Note: the PDK is modified. The flow below ran on ASAP7 with modified .lib files, in which the cells' delays, pin capacitances and power were randomly rescaled. The results are therefore not those of the original ASAP7. The other PDK files (.lef, .gds, wire RC) are unchanged.

`src/rtl/sr_ff_monitor.sv`:
```
// Checks an SR flip-flop under test against a cycle-accurate reference model.
// Build macro SR_MON_QB_CHECK_EN also checks that qb is the complement of q.
module sr_ff_monitor #(
  parameter int CNT_W = 8
) (
  input  logic             clk,
  input  logic             rst_n,
  input  logic             s,
  input  logic             r,
  input  logic             q,
  input  logic             qb,
  input  logic             clr,
  output logic             exp_q,
  output logic             exp_vld,
  output logic             mismatch,
  output logic [CNT_W-1:0] err_cnt,
  output logic [CNT_W-1:0] illegal_cnt,
  output logic             fail
);

  typedef enum logic [1:0] {
    UNKNOWN = 2'd0,
    TRACK   = 2'd1,
    INVALID = 2'd2
  } state_t;

  state_t state, state_nxt;
  logic   exp_q_nxt;
  logic   trk, q_err, qb_err, err, illegal;

  assign trk     = (state == TRACK);
  assign illegal = s & r;
  assign q_err   = trk & (q != exp_q);

`ifdef SR_MON_QB_CHECK_EN
  assign qb_err = trk & (qb == q);
`else
  logic unused_qb;
  assign unused_qb = qb;
  assign qb_err    = 1'b0;
`endif

  // Both checks failing on one edge still counts as a single error.
  assign err = q_err | qb_err;

  always_ff @(posedge clk) begin
    if (!rst_n) state <= UNKNOWN;
    else        state <= state_nxt;
  end

  always_comb begin
    state_nxt = state;
    exp_q_nxt = exp_q;
    case ({s, r})
      2'b10: begin state_nxt = TRACK; exp_q_nxt = 1'b1; end
      2'b01: begin state_nxt = TRACK; exp_q_nxt = 1'b0; end
      2'b11: state_nxt = INVALID;
      default: ;
    endcase
  end

  always_comb begin
    exp_vld = trk;
  end

  always_ff @(posedge clk) begin
    if (!rst_n) begin
      exp_q       <= 1'b0;
      mismatch    <= 1'b0;
      err_cnt     <= '0;
      illegal_cnt <= '0;
      fail        <= 1'b0;
    end else begin
      exp_q    <= exp_q_nxt;
      mismatch <= err;
      // clr wins over same-edge increments but leaves the model alone.
      if (clr) begin
        err_cnt     <= '0;
        illegal_cnt <= '0;
        fail        <= 1'b0;
      end else begin
        if (err && (err_cnt != {CNT_W{1'b1}}))
          err_cnt <= err_cnt + 1'b1;
        if (illegal && (illegal_cnt != {CNT_W{1'b1}}))
          illegal_cnt <= illegal_cnt + 1'b1;
        if (err)
          fail <= 1'b1;
      end
    end
  end

endmodule

```
`config.mk`:
```
export PLATFORM = asap7
export DESIGN_NAME = sr_ff_monitor
export DESIGN_NICKNAME = d
export VERILOG_FILES = /design/src/rtl/sr_ff_monitor.sv
export SDC_FILE = /design/constraint.sdc
export NUM_CORES = 1
export LEC_CHECK = 0
export BUFFER_PORTS_ARGS = -buffer_cell BUFx4_ASAP7_75t_R
export CORE_UTILIZATION = 45
export CORNER = TC
export DETAILED_ROUTE_END_ITERATION = 6
export PLACE_DENSITY = 0.7
export SYNTH_ARGS = -nofsm -noshare
export SYNTH_HDL_FRONTEND = slang
export SYNTH_SLANG_ARGS = --single-unit
export TC_NLDM_LIB_FILES = /design/modified/asap7sc7p5t_AO_RVT_TT_nldm_211120.lib /design/modified/asap7sc7p5t_INVBUF_RVT_TT_nldm_220122.lib /design/modified/asap7sc7p5t_OA_RVT_TT_nldm_211120.lib /design/modified/asap7sc7p5t_SIMPLE_RVT_TT_nldm_211120.lib /design/modified/asap7sc7p5t_SEQ_RVT_TT_nldm_220123.lib
```
`constraint.sdc`:
```
# times in ps, capacitances in fF
create_clock -name clk -period 740 [get_ports clk]
set_input_delay 111 -clock clk [delete_from_list [all_inputs] [get_ports clk]]
set_output_delay 111 -clock clk [all_outputs]
set_load 5 [all_outputs]
```
`asap7_excerpts/config.mk`:
```
# Excerpt of asap7/config.mk
# A value set with ?= is a default, which the design's own settings replace.
export DONT_USE_CELLS          = *x1p*_ASAP7* *xp*_ASAP7*
export DONT_USE_CELLS          += SDF* ICG*
export PLACE_DENSITY ?= 0.60
export MIN_ROUTING_LAYER       ?= M2
export MIN_CLK_ROUTING_LAYER   ?= M4
export MAX_ROUTING_LAYER       ?= M7
```
`asap7_excerpts/tech.lef`:
```
# Excerpt of asap7/lef/asap7_tech_1x_201209.lef
LAYER M2
  TYPE ROUTING ;
  DIRECTION HORIZONTAL ;
  WIDTH 0.018 ;
  PITCH 0.045 0.036 ;
END M2
LAYER M3
  TYPE ROUTING ;
  DIRECTION VERTICAL ;
  PITCH 0.036 ;
  WIDTH 0.018 ;
END M3
LAYER M4
  TYPE ROUTING ;
  DIRECTION HORIZONTAL ;
  PITCH 0.048 ;
  WIDTH 0.024 ;
END M4
LAYER M5
  TYPE ROUTING ;
  DIRECTION VERTICAL ;
  PITCH 0.048 ;
  WIDTH 0.024 ;
END M5
LAYER M6
  TYPE ROUTING ;
  DIRECTION HORIZONTAL ;
  PITCH 0.064 ;
  WIDTH 0.032 ;
END M6
LAYER M7
  TYPE ROUTING ;
  DIRECTION VERTICAL ;
  PITCH 0.064 ;
  WIDTH 0.032 ;
  TYPE ROUTING ;
  DIRECTION VERTICAL ;
END M7
# Excerpt of asap7/lef/asap7sc7p5t_28_R_1x_220121a.lef
SITE asap7sc7p5t
  CLASS CORE ;
  SIZE 0.054 BY 0.270 ;
END asap7sc7p5t
```
`asap7_excerpts/setRC.tcl`:
```
# Excerpt of asap7/setRC.tcl
# kohm/um and fF/um, for estimates until the routed wires are extracted.
set_layer_rc -layer M2 -resistance 4.62311E-02 -capacitance 1.84542E-01
set_layer_rc -layer M3 -resistance 3.63251E-02 -capacitance 1.53955E-01
set_layer_rc -layer M4 -resistance 2.03083E-02 -capacitance 1.89434E-01
set_layer_rc -layer M5 -resistance 1.93005E-02 -capacitance 1.71593E-01
set_layer_rc -layer M6 -resistance 1.18619E-02 -capacitance 1.76146E-01
set_layer_rc -layer M7 -resistance 1.25311E-02 -capacitance 1.47030E-01
set_wire_rc -signal -resistance 3.23151E-02 -capacitance 1.73323E-01
set_wire_rc -clock -resistance 5.13971E-02 -capacitance 1.44549E-01
```
`asap7_excerpts/modified/cells.lib`:
```
/* modified .lib: these are not the original PDK's values */
/* An excerpt, not the whole library; the values are the modified ones that the flow read. Cells:
   for some kinds of gate, the type with the most instances after synthesis (run 1). Some cells of
   the worst setup path after synthesis (run 1) are included. Delay tables are given for some arcs
   of that path, cut to the rows and columns near its slews and loads. The other tables are samples,
   cut to their first index points. All files have the units and conditions of the first. Everything
   else is left out. */
/* /design/modified/asap7sc7p5t_AO_RVT_TT_nldm_211120.lib (modified) */
library (asap7sc7p5t_AO_RVT_TT_nldm_211120) {
  delay_model : table_lookup;
  capacitive_load_unit (1,ff);
  leakage_power_unit : "1pW";
  time_unit : "1ps";
  voltage_unit : "1V";
  nom_voltage : 0.7;
  lu_table_template (delay_template_7x7_x1) {
    variable_1 : input_net_transition;
    variable_2 : total_output_net_capacitance;
  }
  cell (AO21x1_ASAP7_75t_R) {
    area : 0.08748;
    leakage_power () {
      value : 203.839;
    }
    pin (Y) {
      direction : output;
      function : "(A1 * A2) + (B)";
      max_capacitance : 46.08;
      timing () {
        related_pin : "A1";
        timing_sense : positive_unate;
        timing_type : combinational;
        cell_rise (delay_template_7x7_x1) {
          index_1 ("5, 10");
          index_2 ("0.72, 1.44, 2.88");
          values ( \
            "16.8285, 20.1315, 26.1334", \
            "17.9467, 21.2481, 27.2445" \
          );
        }
      }
    }
    pin (A1) {
      direction : input;
      capacitance : 0.617188;
    }
    pin (A2) {
      direction : input;
      capacitance : 0.632722;
    }
    pin (B) {
      direction : input;
      capacitance : 0.633518;
    }
  }
}
/* /design/modified/asap7sc7p5t_INVBUF_RVT_TT_nldm_220122.lib (modified) */
library (asap7sc7p5t_INVBUF_RVT_TT_nldm_211120) {
  lu_table_template (delay_template_7x7_x1) {
    variable_1 : input_net_transition;
    variable_2 : total_output_net_capacitance;
  }
  power_lut_template (power_template_7x7_x1) {
    variable_1 : input_transition_time;
    variable_2 : total_output_net_capacitance;
  }
  cell (BUFx6f_ASAP7_75t_R) {
    area : 0.1458;
    leakage_power () {
      value : 425.643;
    }
    pin (Y) {
      direction : output;
      function : "A";
      max_capacitance : 184.32;
      timing () {
        related_pin : "A";
        timing_sense : positive_unate;
        timing_type : combinational;
        cell_fall (delay_template_7x7_x1) {
          index_1 ("20, 40");
          index_2 ("5.76, 11.52");
          values ( \
            "29.5834, 34.3308", \
            "37.2989, 42.2113" \
          );
        }
      }
    }
    pin (A) {
      direction : input;
      capacitance : 1.81633;
    }
  }
  cell (INVx1_ASAP7_75t_R) {
    area : 0.04374;
    leakage_power () {
      value : 47.5777;
    }
    pin (Y) {
      direction : output;
      function : "!A";
      max_capacitance : 46.08;
      timing () {
        related_pin : "A";
        timing_sense : negative_unate;
        timing_type : combinational;
        cell_rise (delay_template_7x7_x1) {
          index_1 ("5, 10");
          index_2 ("0.72, 1.44");
          values ( \
            "7.94322, 11.3174", \
            "10.0043, 13.3583" \
          );
        }
      }
      internal_power () {
        related_pin : "A";
        rise_power (power_template_7x7_x1) {
          index_1 ("5, 10, 20");
          index_2 ("0.72, 1.44");
          values ( \
            "0.161696, 0.165927", \
            "0.154595, 0.158587", \
            "0.152105, 0.154628" \
          );
        }
      }
    }
    pin (A) {
      direction : input;
      capacitance : 0.762511;
    }
  }
}
/* /design/modified/asap7sc7p5t_OA_RVT_TT_nldm_211120.lib (modified) */
library (asap7sc7p5t_OA_RVT_TT_nldm_211120) {
  lu_table_template (delay_template_7x7_x1) {
    variable_1 : input_net_transition;
    variable_2 : total_output_net_capacitance;
  }
  cell (OAI21x1_ASAP7_75t_R) {
    area : 0.11664;
    leakage_power () {
      value : 176.507;
    }
    pin (Y) {
      direction : output;
      function : "(!A1 * !A2) + (!B)";
      max_capacitance : 46.08;
      timing () {
        related_pin : "A1";
        timing_sense : negative_unate;
        timing_type : combinational;
        cell_rise (delay_template_7x7_x1) {
          index_1 ("5, 10, 20");
          index_2 ("0.72, 1.44, 2.88");
          values ( \
            "9.60839, 12.2587, 17.5186", \
            "11.0192, 13.6961, 18.9892", \
            "13.9455, 16.7614, 22.0729" \
          );
        }
      }
    }
    pin (A1) {
      direction : input;
      capacitance : 1.32376;
    }
    pin (A2) {
      direction : input;
      capacitance : 1.13347;
    }
    pin (B) {
      direction : input;
      capacitance : 1.48832;
    }
  }
}
/* /design/modified/asap7sc7p5t_SIMPLE_RVT_TT_nldm_211120.lib (modified) */
library (asap7sc7p5t_SIMPLE_RVT_TT_nldm_211120) {
  lu_table_template (delay_template_7x7_x1) {
    variable_1 : input_net_transition;
    variable_2 : total_output_net_capacitance;
  }
  power_lut_template (power_template_7x7_x1) {
    variable_1 : input_transition_time;
    variable_2 : total_output_net_capacitance;
  }
  cell (AND3x1_ASAP7_75t_R) {
    area : 0.08748;
    leakage_power () {
      value : 160.208;
    }
    pin (Y) {
      direction : output;
      function : "(A * B * C)";
      max_capacitance : 46.08;
    }
    pin (A) {
      direction : input;
      capacitance : 0.760784;
    }
    pin (B) {
      direction : input;
      capacitance : 0.713389;
    }
    pin (C) {
      direction : input;
      capacitance : 0.712454;
    }
  }
  cell (AND3x2_ASAP7_75t_R) {
    area : 0.10206;
    pin (Y) {
      direction : output;
      function : "(A * B * C)";
      max_capacitance : 92.16;
      timing () {
        related_pin : "C";
        timing_sense : positive_unate;
        timing_type : combinational;
        cell_fall (delay_template_7x7_x1) {
          index_1 ("10, 20");
          index_2 ("1.44, 2.88");
          values ( \
            "24.166, 27.8379", \
            "28.8047, 32.4637" \
          );
        }
      }
    }
    pin (A) {
      direction : input;
      capacitance : 0.761691;
    }
    pin (B) {
      direction : input;
      capacitance : 0.710538;
    }
    pin (C) {
      direction : input;
      capacitance : 0.753507;
    }
  }
  cell (MAJx2_ASAP7_75t_R) {
    area : 0.13122;
    leakage_power () {
      value : 239.902;
    }
    pin (Y) {
      direction : output;
      function : "(A * B) + (A * C) + (B * C)";
      max_capacitance : 92.16;
      timing () {
        related_pin : "A";
        timing_sense : positive_unate;
        timing_type : combinational;
        cell_rise (delay_template_7x7_x1) {
          index_1 ("5, 10");
          index_2 ("1.44, 2.88, 5.76");
          values ( \
            "21.3704, 25.1625, 31.6012", \
            "22.8251, 26.6096, 33.048" \
          );
        }
      }
    }
    pin (A) {
      direction : input;
      capacitance : 0.884475;
    }
    pin (B) {
      direction : input;
      capacitance : 1.66901;
    }
    pin (C) {
      direction : input;
      capacitance : 1.41933;
    }
  }
  cell (NAND2x1_ASAP7_75t_R) {
    area : 0.08748;
    leakage_power () {
      value : 93.0602;
    }
    pin (Y) {
      direction : output;
      function : "(!A) + (!B)";
      max_capacitance : 46.08;
      timing () {
        related_pin : "A";
        timing_sense : negative_unate;
        timing_type : combinational;
        cell_rise (delay_template_7x7_x1) {
          index_1 ("5, 10, 20");
          index_2 ("0.72, 1.44");
          values ( \
            "10.7922, 13.875", \
            "12.5762, 15.7602", \
            "16.3807, 19.5047" \
          );
        }
      }
    }
    pin (A) {
      direction : input;
      capacitance : 1.27734;
    }
    pin (B) {
      direction : input;
      capacitance : 1.27753;
    }
  }
  cell (NOR2x1_ASAP7_75t_R) {
    area : 0.08748;
    leakage_power () {
      value : 80.4215;
    }
    pin (Y) {
      direction : output;
      function : "(!A * !B)";
      max_capacitance : 46.08;
      timing () {
        related_pin : "A";
        timing_sense : negative_unate;
        timing_type : combinational;
        cell_rise (delay_template_7x7_x1) {
          index_1 ("5, 10, 20");
          index_2 ("0.72, 1.44, 2.88");
          values ( \
            "10.4457, 13.6034, 19.8241", \
            "12.138, 15.3206, 21.5736", \
            "14.8248, 18.3663, 24.6529" \
          );
        }
      }
    }
    pin (A) {
      direction : input;
      capacitance : 1.16158;
    }
    pin (B) {
      direction : input;
      capacitance : 1.17993;
    }
  }
  cell (OR3x1_ASAP7_75t_R) {
    area : 0.08748;
    leakage_power () {
      value : 146.204;
    }
    pin (Y) {
      direction : output;
      function : "(A) + (B) + (C)";
      max_capacitance : 46.08;
      internal_power () {
        related_pin : "C";
        rise_power (power_template_7x7_x1) {
          index_1 ("5, 10, 20");
          index_2 ("0.72, 1.44");
          values ( \
            "0.139102, 0.144922", \
            "0.133973, 0.139685", \
            "0.128635, 0.133101" \
          );
        }
      }
    }
    pin (A) {
      direction : input;
      capacitance : 0.67432;
    }
    pin (B) {
      direction : input;
      capacitance : 0.630491;
    }
    pin (C) {
      direction : input;
      capacitance : 0.630817;
    }
  }
  cell (OR4x1_ASAP7_75t_R) {
    area : 0.10206;
    pin (Y) {
      direction : output;
      function : "(A) + (B) + (C) + (D)";
      max_capacitance : 46.08;
      timing () {
        related_pin : "B";
        timing_sense : positive_unate;
        timing_type : combinational;
        cell_fall (delay_template_7x7_x1) {
          index_1 ("20, 40, 80");
          index_2 ("1.44, 2.88");
          values ( \
            "49.509, 57.3563", \
            "55.015, 62.9105", \
            "63.8574, 71.9826" \
          );
        }
      }
      timing () {
        related_pin : "C";
        timing_sense : positive_unate;
        timing_type : combinational;
        cell_fall (delay_template_7x7_x1) {
          index_1 ("5, 10, 20, 40");
          index_2 ("0.72, 1.44, 2.88, 5.76");
          values ( \
            "42.808, 47.644, 55.5172, 68.6476", \
            "44.0563, 48.9004, 56.7625, 69.8938", \
            "46.462, 51.3242, 59.165, 72.3088", \
            "51.0534, 55.9, 63.7281, 76.8456" \
          );
        }
      }
    }
    pin (A) {
      direction : input;
      capacitance : 0.679639;
    }
    pin (B) {
      direction : input;
      capacitance : 0.629115;
    }
    pin (C) {
      direction : input;
      capacitance : 0.624466;
    }
    pin (D) {
      direction : input;
      capacitance : 0.646644;
    }
  }
  cell (XOR2x2_ASAP7_75t_R) {
    area : 0.16038;
    leakage_power () {
      value : 402.016;
    }
    pin (Y) {
      direction : output;
      function : "(A * !B) + (!A * B)";
      max_capacitance : 92.16;
      timing () {
        related_pin : "A";
        timing_sense : positive_unate;
        timing_type : combinational;
        when : "!B";
        cell_rise (delay_template_7x7_x1) {
          index_1 ("5, 10, 20");
          index_2 ("1.44, 2.88, 5.76");
          values ( \
            "18.8138, 22.0046, 27.473", \
            "19.7991, 22.9876, 28.4559", \
            "21.6259, 24.7996, 30.2488" \
          );
        }
      }
    }
    pin (A) {
      direction : input;
      capacitance : 1.23392;
    }
    pin (B) {
      direction : input;
      capacitance : 1.30252;
    }
  }
}
/* /design/modified/asap7sc7p5t_SEQ_RVT_TT_nldm_220123.lib (modified) */
library (asap7sc7p5t_SEQ_RVT_TT_nldm_220123) {
  lu_table_template (delay_template_7x7) {
    variable_1 : input_net_transition;
    variable_2 : total_output_net_capacitance;
  }
  power_lut_template (passive_power_template_7x1) {
    variable_1 : input_transition_time;
  }
  cell (DFFHQNx1_ASAP7_75t_R) {
    area : 0.2916;
    leakage_power () {
      value : 241.224;
    }
    pin (QN) {
      direction : output;
      function : "IQN";
      max_capacitance : 46.08;
      timing () {
        related_pin : "CLK";
        timing_sense : non_unate;
        timing_type : rising_edge;
        cell_fall (delay_template_7x7) {
          index_1 ("5, 10, 20");
          index_2 ("1.44, 2.88, 5.76");
          values ( \
            "63.7927, 74.2706, 89.9277", \
            "65.9818, 76.4607, 92.1183", \
            "70.1056, 80.5824, 96.244" \
          );
        }
      }
    }
    pin (CLK) {
      direction : input;
      capacitance : 0.555441;
      internal_power () {
        when : "(!D * !QN)";
        fall_power (passive_power_template_7x1) {
          index_1 ("5, 10");
          values ( \
            "1.09029, 1.08377" \
          );
        }
      }
    }
    pin (D) {
      direction : input;
      capacitance : 0.653822;
    }
    ff (IQN,IQNN) {
      clocked_on : "CLK";
      next_state : "!D";
    }
  }
}
```
# results with the modified .lib
# Yosys cells after proc, flatten, opt, wreduce, memory -nomap -nowiden
# Cells that the tools add are included.
[totals] ff_bits=21
[classes] eq_ne=7 mux=2 n_reduce_logical=6 add_sub_neg=2 bitwise=3
[op_table] cell="adder 8 x 1 -> 8 bit, second input constant" n=2
[op_table] cell="inequality test 8 bit, second input constant" n=2
[op_table] cell="== test 2 x 1 -> 1 bit, second input constant" n=2
[op_table] cell="== test 2 bit, second input constant" n=2
[op_table] cell="case mux 2 bit (2 select lines)" n=1
[op_table] cell="nonzero test 2 bit" n=2
[op_table] cell="OR reduction 2 bit" n=2
[op_table] cell="bitwise AND 1 bit" n=2
[op_table] cell="logical AND 1 bit" n=2
[op_table] cell="case mux 1 bit (2 select lines)" n=1
[op_table] cell="inequality test 1 bit" n=1
[op_table] cell="inverter 1 bit" n=1

# Longest topological paths before layout
# Gate-level depths: netlist (run 1).
[depth] word_depth=3 mapped_depth=5 depth_no_buf=4

# Worst setup path after synthesis (run 1)
# Ideal clock, no wire load.
[synth_path] path_type="flip-flop to flip-flop" startpoint="reg err_cnt[1]" endpoint="reg err_cnt[6]" path_stages_with_launch=6 setup_time_ps=7.1 required_time_ps=732.9 setup_slack_ps=430.0 n_path_buf=1 arrival_time_ps=303.0 cell_sequence="DFFHQNx1 -> OR4x1 -> OR4x1 -> BUFx6f -> OR4x1 -> AND3x2"
[synth_via] elab_chain_len=2 elab_cells_between_ends=3
[synth_rtl] item="start, declared" line="16" text="output logic [CNT_W-1:0] err_cnt,"
[synth_rtl] item="start signal, assigned" line="83" text="err_cnt <= err_cnt + 1'b1;"
[synth_rtl] item="branches (longest 2 deep; another with adder 8 x 1 -> 8 bit)"
# Parallel ways; which one is timed is not known.
# A chain may end at the register's enable or synchronous reset.

# Worst setup path after layout (run 1)
[layout_path] startpoint="reg err_cnt[4]" endpoint="out err_cnt[4]"
# No word-level cell between the ends.

# The excerpt's cells in the synthesized netlist (run 1)
[synth_cell_usage] cell_type="INVx1" n=25 total_area_um2=1.094
[synth_cell_usage] cell_type="DFFHQNx1" n=21 total_area_um2=6.124
[synth_cell_usage] cell_type="OR3x1" n=12 total_area_um2=1.050
[synth_cell_usage] cell_type="OR4x1" n=10 total_area_um2=1.021
[synth_cell_usage] cell_type="AND3x1" n=9 total_area_um2=0.787
[synth_cell_usage] cell_type="NAND2x1" n=8 total_area_um2=0.700
[synth_cell_usage] cell_type="NOR2x1" n=5 total_area_um2=0.437
[synth_cell_usage] cell_type="OAI21x1" n=4 total_area_um2=0.467
[synth_cell_usage] cell_type="AO21x1" n=4 total_area_um2=0.350
[synth_cell_usage] cell_type="AND3x2" n=2 total_area_um2=0.204
[synth_cell_usage] cell_type="XOR2x2" n=1 total_area_um2=0.160
[synth_cell_usage] cell_type="BUFx6f" n=1 total_area_um2=0.146
[synth_cell_usage] cell_type="MAJx2" n=1 total_area_um2=0.131
[synth_cell_usage] cell_type="other types (9)" n=20 total_area_um2=2.245
[synth_cell_usage] cell_type="total" n=123 total_area_um2=14.915

# Worst setup path after synthesis (run 1), arc by arc
# Ideal clock, no wire load.
[synth_launch] path_type="flip-flop to flip-flop" launch_clk_at_ps=0.0
[synth_path_arcs] cell_type="DFFHQNx1" arc="CLK -> QN" edge_in_out="rise -> fall" input_slew_ps=0.0 fanout=6 load_cap_fF=4.81 arc_delay_ps=82.6 t_out_ps=82.6
[synth_path_arcs] cell_type="OR4x1" arc="B -> Y" edge_in_out="fall -> fall" input_slew_ps=59.4 fanout=2 load_cap_fF=1.79 arc_delay_ps=61.2 t_out_ps=143.8
[synth_path_arcs] cell_type="OR4x1" arc="C -> Y" edge_in_out="fall -> fall" input_slew_ps=26.5 fanout=1 load_cap_fF=1.82 arc_delay_ps=54.9 t_out_ps=198.7
[synth_path_arcs] cell_type="BUFx6f" arc="A -> Y" edge_in_out="fall -> fall" input_slew_ps=26.2 fanout=8 load_cap_fF=6.81 arc_delay_ps=32.9 t_out_ps=231.5
[synth_path_arcs] cell_type="OR4x1" arc="C -> Y" edge_in_out="fall -> fall" input_slew_ps=16.2 fanout=1 load_cap_fF=0.74 arc_delay_ps=45.7 t_out_ps=277.2
[synth_path_arcs] cell_type="AND3x2" arc="C -> Y" edge_in_out="fall -> fall" input_slew_ps=17.8 fanout=1 load_cap_fF=0.65 arc_delay_ps=25.8 t_out_ps=303.0
[synth_path_end] arrival_time_ps=303.0 required_time_ps=732.9 setup_slack_ps=430.0

# results with the modified .lib
==> metrics.txt, run 1 <==
Final setup viols 0; dpl hpwl 200 microns; maxcap violations 0; CP max stage delay 111 ps; HP Class in -> reg; Routed Wire Length 253 microns; WHS 71.6 ps; 1st-pass router iterations 3; post-route minimum period 367 ps; Mean Syn Cell Area 0.121 sq um; 1st-iter DRT viols 19; first-pass GRT wire length 434 microns; Die W 7.76 microns; CTS clk-pin slew, worst paths 52 ps; DR WL/cell 1.32 microns; DRC 0; setup repair bufs after CTS 0; Crit. End Element output pin; GRT Util Overall 5.60%; Num CTS Buffers 3; crit path kind reg -> out; die area 60.2 sq um; placed insts 188; TritonCTS clock tree done; unrepaired setup endpoints after global routing false; Power Dens Cells 4830 nW/um^2; Final Hold Fails 0; CP cell instances INVx1 -> BUFx4; Fmax 2.72 GHz; Port Buffers 25; GRT overflow 0; die height 7.76 microns; Layout Nets 158; gpl congestion 0.484; Pwr Total 90.5 uW; post-synthesis simple-gate area fraction 33.2%; adder-cell share of the synthesized area 0.880%; Critical Path Fanout Max 7; worst slew pin tran 95.3 ps; largest family of logic cells by synthesized area simple AND/OR/NAND/NOR gates; CP required 629 ps; Leakage 21.0 nW; final setup skew 6.25 ps; most frequent cells in the layout INVx1 (26), BUFx4 (25), DFFHQNx1 (21), OR3x1 (12), OR4x1 (10); Worst Path Arrival 256 ps; most common cell after layout, fill and taps aside INVx1; htree depth 1; Clk Latency, worst-skew pair 66 ps; core area 32.5 sq um; clk buf depth 2; row count 21; num ports 27; Max IR drop VDD 2380 uV; via count 1,106; largest net degree at the start of global routing 14; hold_buf cts 0; outcome finished clean; post-synth cell types 22; Area Growth Syn to Fin 25.6%; Startpoint Class flip-flop; post-route ant nets 0; syn_nets 130; crit share post-route 49.6%; Ys Warns 1; Rel. slew slack 70.2%; share of cells above drive strength 1 28.7%; Post-Syn Area 14.9 sq um; Mapped Cells 123; CP max-delay cell DFFHQNx1; Post-CTS Resized 0; number of global-route vias before repair 1,067; CTS Sinks 21; post-synthesis sequential area ratio 41.1%; Synth Register Bits 21; root buf cell BUFx2; Starting Density 46.0%; XOR/XNOR share of the synthesized area 1.08%; fin. max-slew vios 0; Vias/cell 5.76; Layout Utilization 57.7%; post-synthesis compound-gate area fraction 15.0%; number of diodes 0; total negative slack 0 ps; final cell count without fillers 192
[report_power, final]
group	leakage [nW]	internal [mW]	switching, mW
Combinational	15.9	0.00370	0.00371
Clock	0.237	0.00626	0.0119
Sequential	4.85	0.0643	0.000617
Total	21.0	0.0743	0.0162
[logic make-up after synthesis]
logic type | count (synthesis)
AO/OA/AOI/OAI | 19
XOR/XNOR | 1
adder cells (fa/ha/maj) | 1
buffers and inverters | 27
flip-flops | 21
AND/OR/NAND/NOR | 54
[critical path, delay by kind of cell, from the launching register on]
kind / cells / cell delay (ps)
buf+inv: 2 / 80
flops: 1 / 111
[Yosys cell counts]
master / n / share of area [%]
INVx1: 25 / 7.3
DFFHQNx1: 21 / 41
OR3x1: 12 / 7.0
OR4x1: 10 / 6.8
AND3x1: 9 / 5.3
NAND2x1: 8 / 4.7
NOR2x1: 5 / 2.9
AO21x1: 4 / 2.3
OAI21x1: 4 / 3.1
AND2x2: 3 / 1.8
AOI211x1: 3 / 3.5
OA211x2: 3 / 2.3
OA21x2: 3 / 2.1
AND3x2: 2 / 1.4
AND4x1: 2 / 1.4
AOI21x1: 2 / 1.6
OR2x2: 2 / 1.2
AND5x1: 1 / 0.78
BUFx2: 1 / 0.49
BUFx6f: 1 / 0.98
MAJx2: 1 / 0.88
XOR2x2: 1 / 1.1
[through the flow]
stage / worst slack, ps / cell area, sq um
global route: 361 / 18.7
finish: 373 / 18.7
CTS: 371 / 18.7
global placement: 403 / 18.5
detailed placement: 402 / 18.5
floorplan: 430 / 14.9
[layer usage]
| metal | track usage (%) | up-vias | part of all wire, % | routed length, microns |
|---|---|---|---|---|
| M1 | - | 471 | - | - |
| M3 | 10.7 | 41 | 48 | 122 |
| M2 | 12.4 | 576 | 40 | 100 |
| M4 | 1.96 | 18 | 7.1 | 18 |
| M6 | 0 | 0 | 0 | 0 |
| M7 | 0 | - | 0 | 0 |
| M5 | 2.47 | 0 | 4.3 | 11 |
[path summary, 6_finish.rpt]
kind         startpoint          to  slack [ps]  cells after the start
max          err_cnt[4]  err_cnt[4]         373                      2
min               rst_n    state[0]          72                      2
max reg2reg  err_cnt[1]  err_cnt[7]         405                      4
min reg2reg  err_cnt[7]  err_cnt[7]          73                      1
[registers in the layout, indices dropped and copies added, names as in the netlist]
signal	count
err_cnt	8
exp_q	1
fail	1
illegal_cnt	8
mismatch	1
state	2
[cell type report]
| class | count | area [sq um] |
|---|---|---|
| Inverter | 25 | 1.09 |
| Timing Repair Buffer | 25 | 2.55 |
| Clock inverter | 1 | 0.0437 |
| Multi-Input combinational cell | 75 | 7.48 |
| Fill cell | 190 | 13.7 |
| Clock buffer | 3 | 0.219 |
| Tap cell | 42 | 1.22 |
| Sequential cell | 21 | 6.12 |
Power figures use the tool's default switching activity.
==> inputs of run 2 (changes only) <==
Settings changed: PLACE_DENSITY 0.7 to 0.72.
Clock period 740 ps to 310 ps, I/O delays scaled along.
# results with the modified .lib
==> metrics.txt, run 2 (synthesis results as in run 1) <==
worst slew pin tran 76.2 ps (was 95.3 ps); Leakage 22.5 nW (was 21.0 nW); CP required 356 ps (was 629 ps); Die W 7.76 microns (unchanged); GRT overflow 0 (unchanged); M4 wire len 16 microns (was 18 microns); Final Hold Fails 0 (unchanged); maxcap violations 0 (unchanged); clock share of power 19.8% (was 20.0%); DR WL/cell 1.34 microns (was 1.32 microns); Routed Wire Length 266 microns (was 253 microns); Final Cell Area 19.4 sq um (was 18.7 sq um); unrepaired setup endpoints after global routing false (unchanged); M3 wire len 131 microns (was 122 microns); Fmax 3.32 GHz; gpl congestion 0.474 (was 0.484); Vias/cell 5.75 (was 5.76); root buf cell BUFx2 (unchanged); Max IR drop VDD 7430 uV (was 2380 uV); share of cells above drive strength 1 33.1% (was 28.7%); 1st-pass router iterations 3 (unchanged); M2 Routed Length 106 microns (was 100 microns); Register Area 6.14 sq um (was 6.12 sq um); Starting Density 46.0% (unchanged); via count 1,144 (was 1,106); post-route ant nets 0 (unchanged); Num CTS Buffers 3 (unchanged); number of diodes 0 (unchanged); Hold Startpoint rst_n (unchanged); worst setup path start err_cnt[2] (was err_cnt[4]); largest net degree at the start of global routing 14 (unchanged); GRT Util Overall 6.00% (was 5.60%); clk buf depth 2 (unchanged); Critical Path Fanout Max 8 (was 7); Layout Utilization 59.7% (was 57.7%); Gate power share 8.6% (was 8.2%); Hold Path Stages 2 (unchanged); crit path kind reg -> reg (was reg -> out); Final setup viols 0 (unchanged); die area 60.2 sq um (unchanged); sw frac 17.7% (was 17.9%); sequential share of power 71.7% (was 71.8%); HP Class in -> reg (unchanged); row count 21 (unchanged); num ports 27 (unchanged); dpl hpwl 207 microns (was 200 microns); Power Dens Cells 11,200 nW/um^2 (was 4830 nW/um^2); R2R cell count 4 (unchanged); most frequent cells in the layout INVx1 (26), BUFx4 (25), DFFHQNx1 (20), OR3x1 (12) (was INVx1 (26), BUFx4 (25), DFFHQNx1 (21), OR3x1 (12), OR4x1 (10)); first-pass GRT wire length 462 microns (was 434 microns); biggest registers after layout err_cnt: 8 flops, illegal_cnt: 8 flops, state: 2 flops (unchanged); Worst Path Arrival 347 ps (was 256 ps); Crit. End Element flip-flop (was output pin); CTS Sinks 21 (unchanged); Startpoint Class flip-flop (unchanged); CTS clk-pin slew, worst paths 50 ps (was 52 ps); Layout Nets 165 (was 158); die height 7.76 microns (unchanged); worst r2r src err_cnt[2] (was err_cnt[1]); htree depth 1 (unchanged); number of global-route vias before repair 1,110 (was 1,067); Area Growth Syn to Fin 29.9% (was 25.6%); TritonCTS clock tree done (unchanged); outcome finished clean (unchanged); most common cell after layout, fill and taps aside INVx1 (unchanged); Port Buffers 25 (unchanged); Rel. slew slack 76.2% (was 70.2%); multi-input logic area 7.49 sq um (was 7.48 sq um); post-route minimum period 301 ps; final setup skew 5.83 ps (was 6.25 ps); fin. max-slew vios 0 (unchanged); Clk Latency, worst-skew pair 66 ps (about the same); switching power total 38.3 uW (was 16.2 uW); Cell Int Power 178 uW (was 74.3 uW); DRC 0 (unchanged); core area 32.5 sq um (unchanged); fillers 194 (was 190); crit share post-route 97.0%; Cell Area, Placed 18.8 sq um (was 18.5 sq um); 1st-iter DRT viols 19 (unchanged)
-- run 2: cell count changes in the layout (fill, tap and decap cells not counted), sizes merged --
cell and delta:
BUF +7
-- run 2: area by class of cell --
| class | instances | share of cell area (%) |
|---|---|---|
| clock buffers | 3 | 1.13 |
| clock inverters | 1 | 0.226 |
| inverters | 25 | 5.64 |
| multi-input cells | 75 | 38.7 |
| flip-flops and latches | 21 | 31.7 |
| well taps | 42 | 6.32 |
| repair buffers | 32 | 16.3 |
-- run 2: what timing repair did --
action / in CTS / in global routing
setup buffers: 3 / 0
setup endpoints to repair: 4 / 1
gates resized for setup: 1 / 1
hold buffers: 0 / 0
gates cloned: 0 / 0
-- run 2: final timing paths --
| kind | endpoint | slack [ps] |
|---|---|---|
| setup / recovery | err_cnt[7] | 9 |
| setup reg to reg | err_cnt[7] | 9 |
| hold reg to reg | err_cnt[7] | 71 |
| hold / removal | state[0] | 7 |
-- run 2: power by group through the flow --
| stage | Combinational (mW) | Clock [mW] | Sequential (mW) |
|---|---|---|---|
| final | 0.0185 | 0.0428 | 0.155 |
| after global routing | 0.0192 | 0.0458 | 0.155 |
| after CTS | 0.0186 | 0.0433 | 0.155 |
| after detailed placement | 0.0186 | 0 | 0.162 |
| after global placement | 0.0186 | 0 | 0.162 |
| after floorplan | 0.0111 | 0 | 0.162 |
-- run 2: layer usage --
layer | global-route usage, % | part of all wire [%]
M2 | 13.0 | 40
M3 | 11.8 | 49
M4 | 1.68 | 6.0
M5 | 2.98 | 4.9
M6 | 0 | 0
M7 | 0 | 0
-- run 2: critical path, stage by stage (launching register included) --
cell	delay, ps
DFFHQNx1	83
OR4x1	59
OR4x2	78
OR3x1	47
AOI21x1	14
-- run 2: per-stage QoR --
stage	hold slack [ps]	power (mW)	TNS, ps	worst slack (ps)	instances
after floorplan	49.6	0.173	0	0.681	123
after global placement	72.1	0.181	0	2.99	192
after detailed placement	72.4	0.181	-0.927	-0.879	192
after CTS	6.41	0.217	0	10.5	199
after global routing	3.11	0.220	0	1.31	199
final	6.74	0.216	0	9.15	199
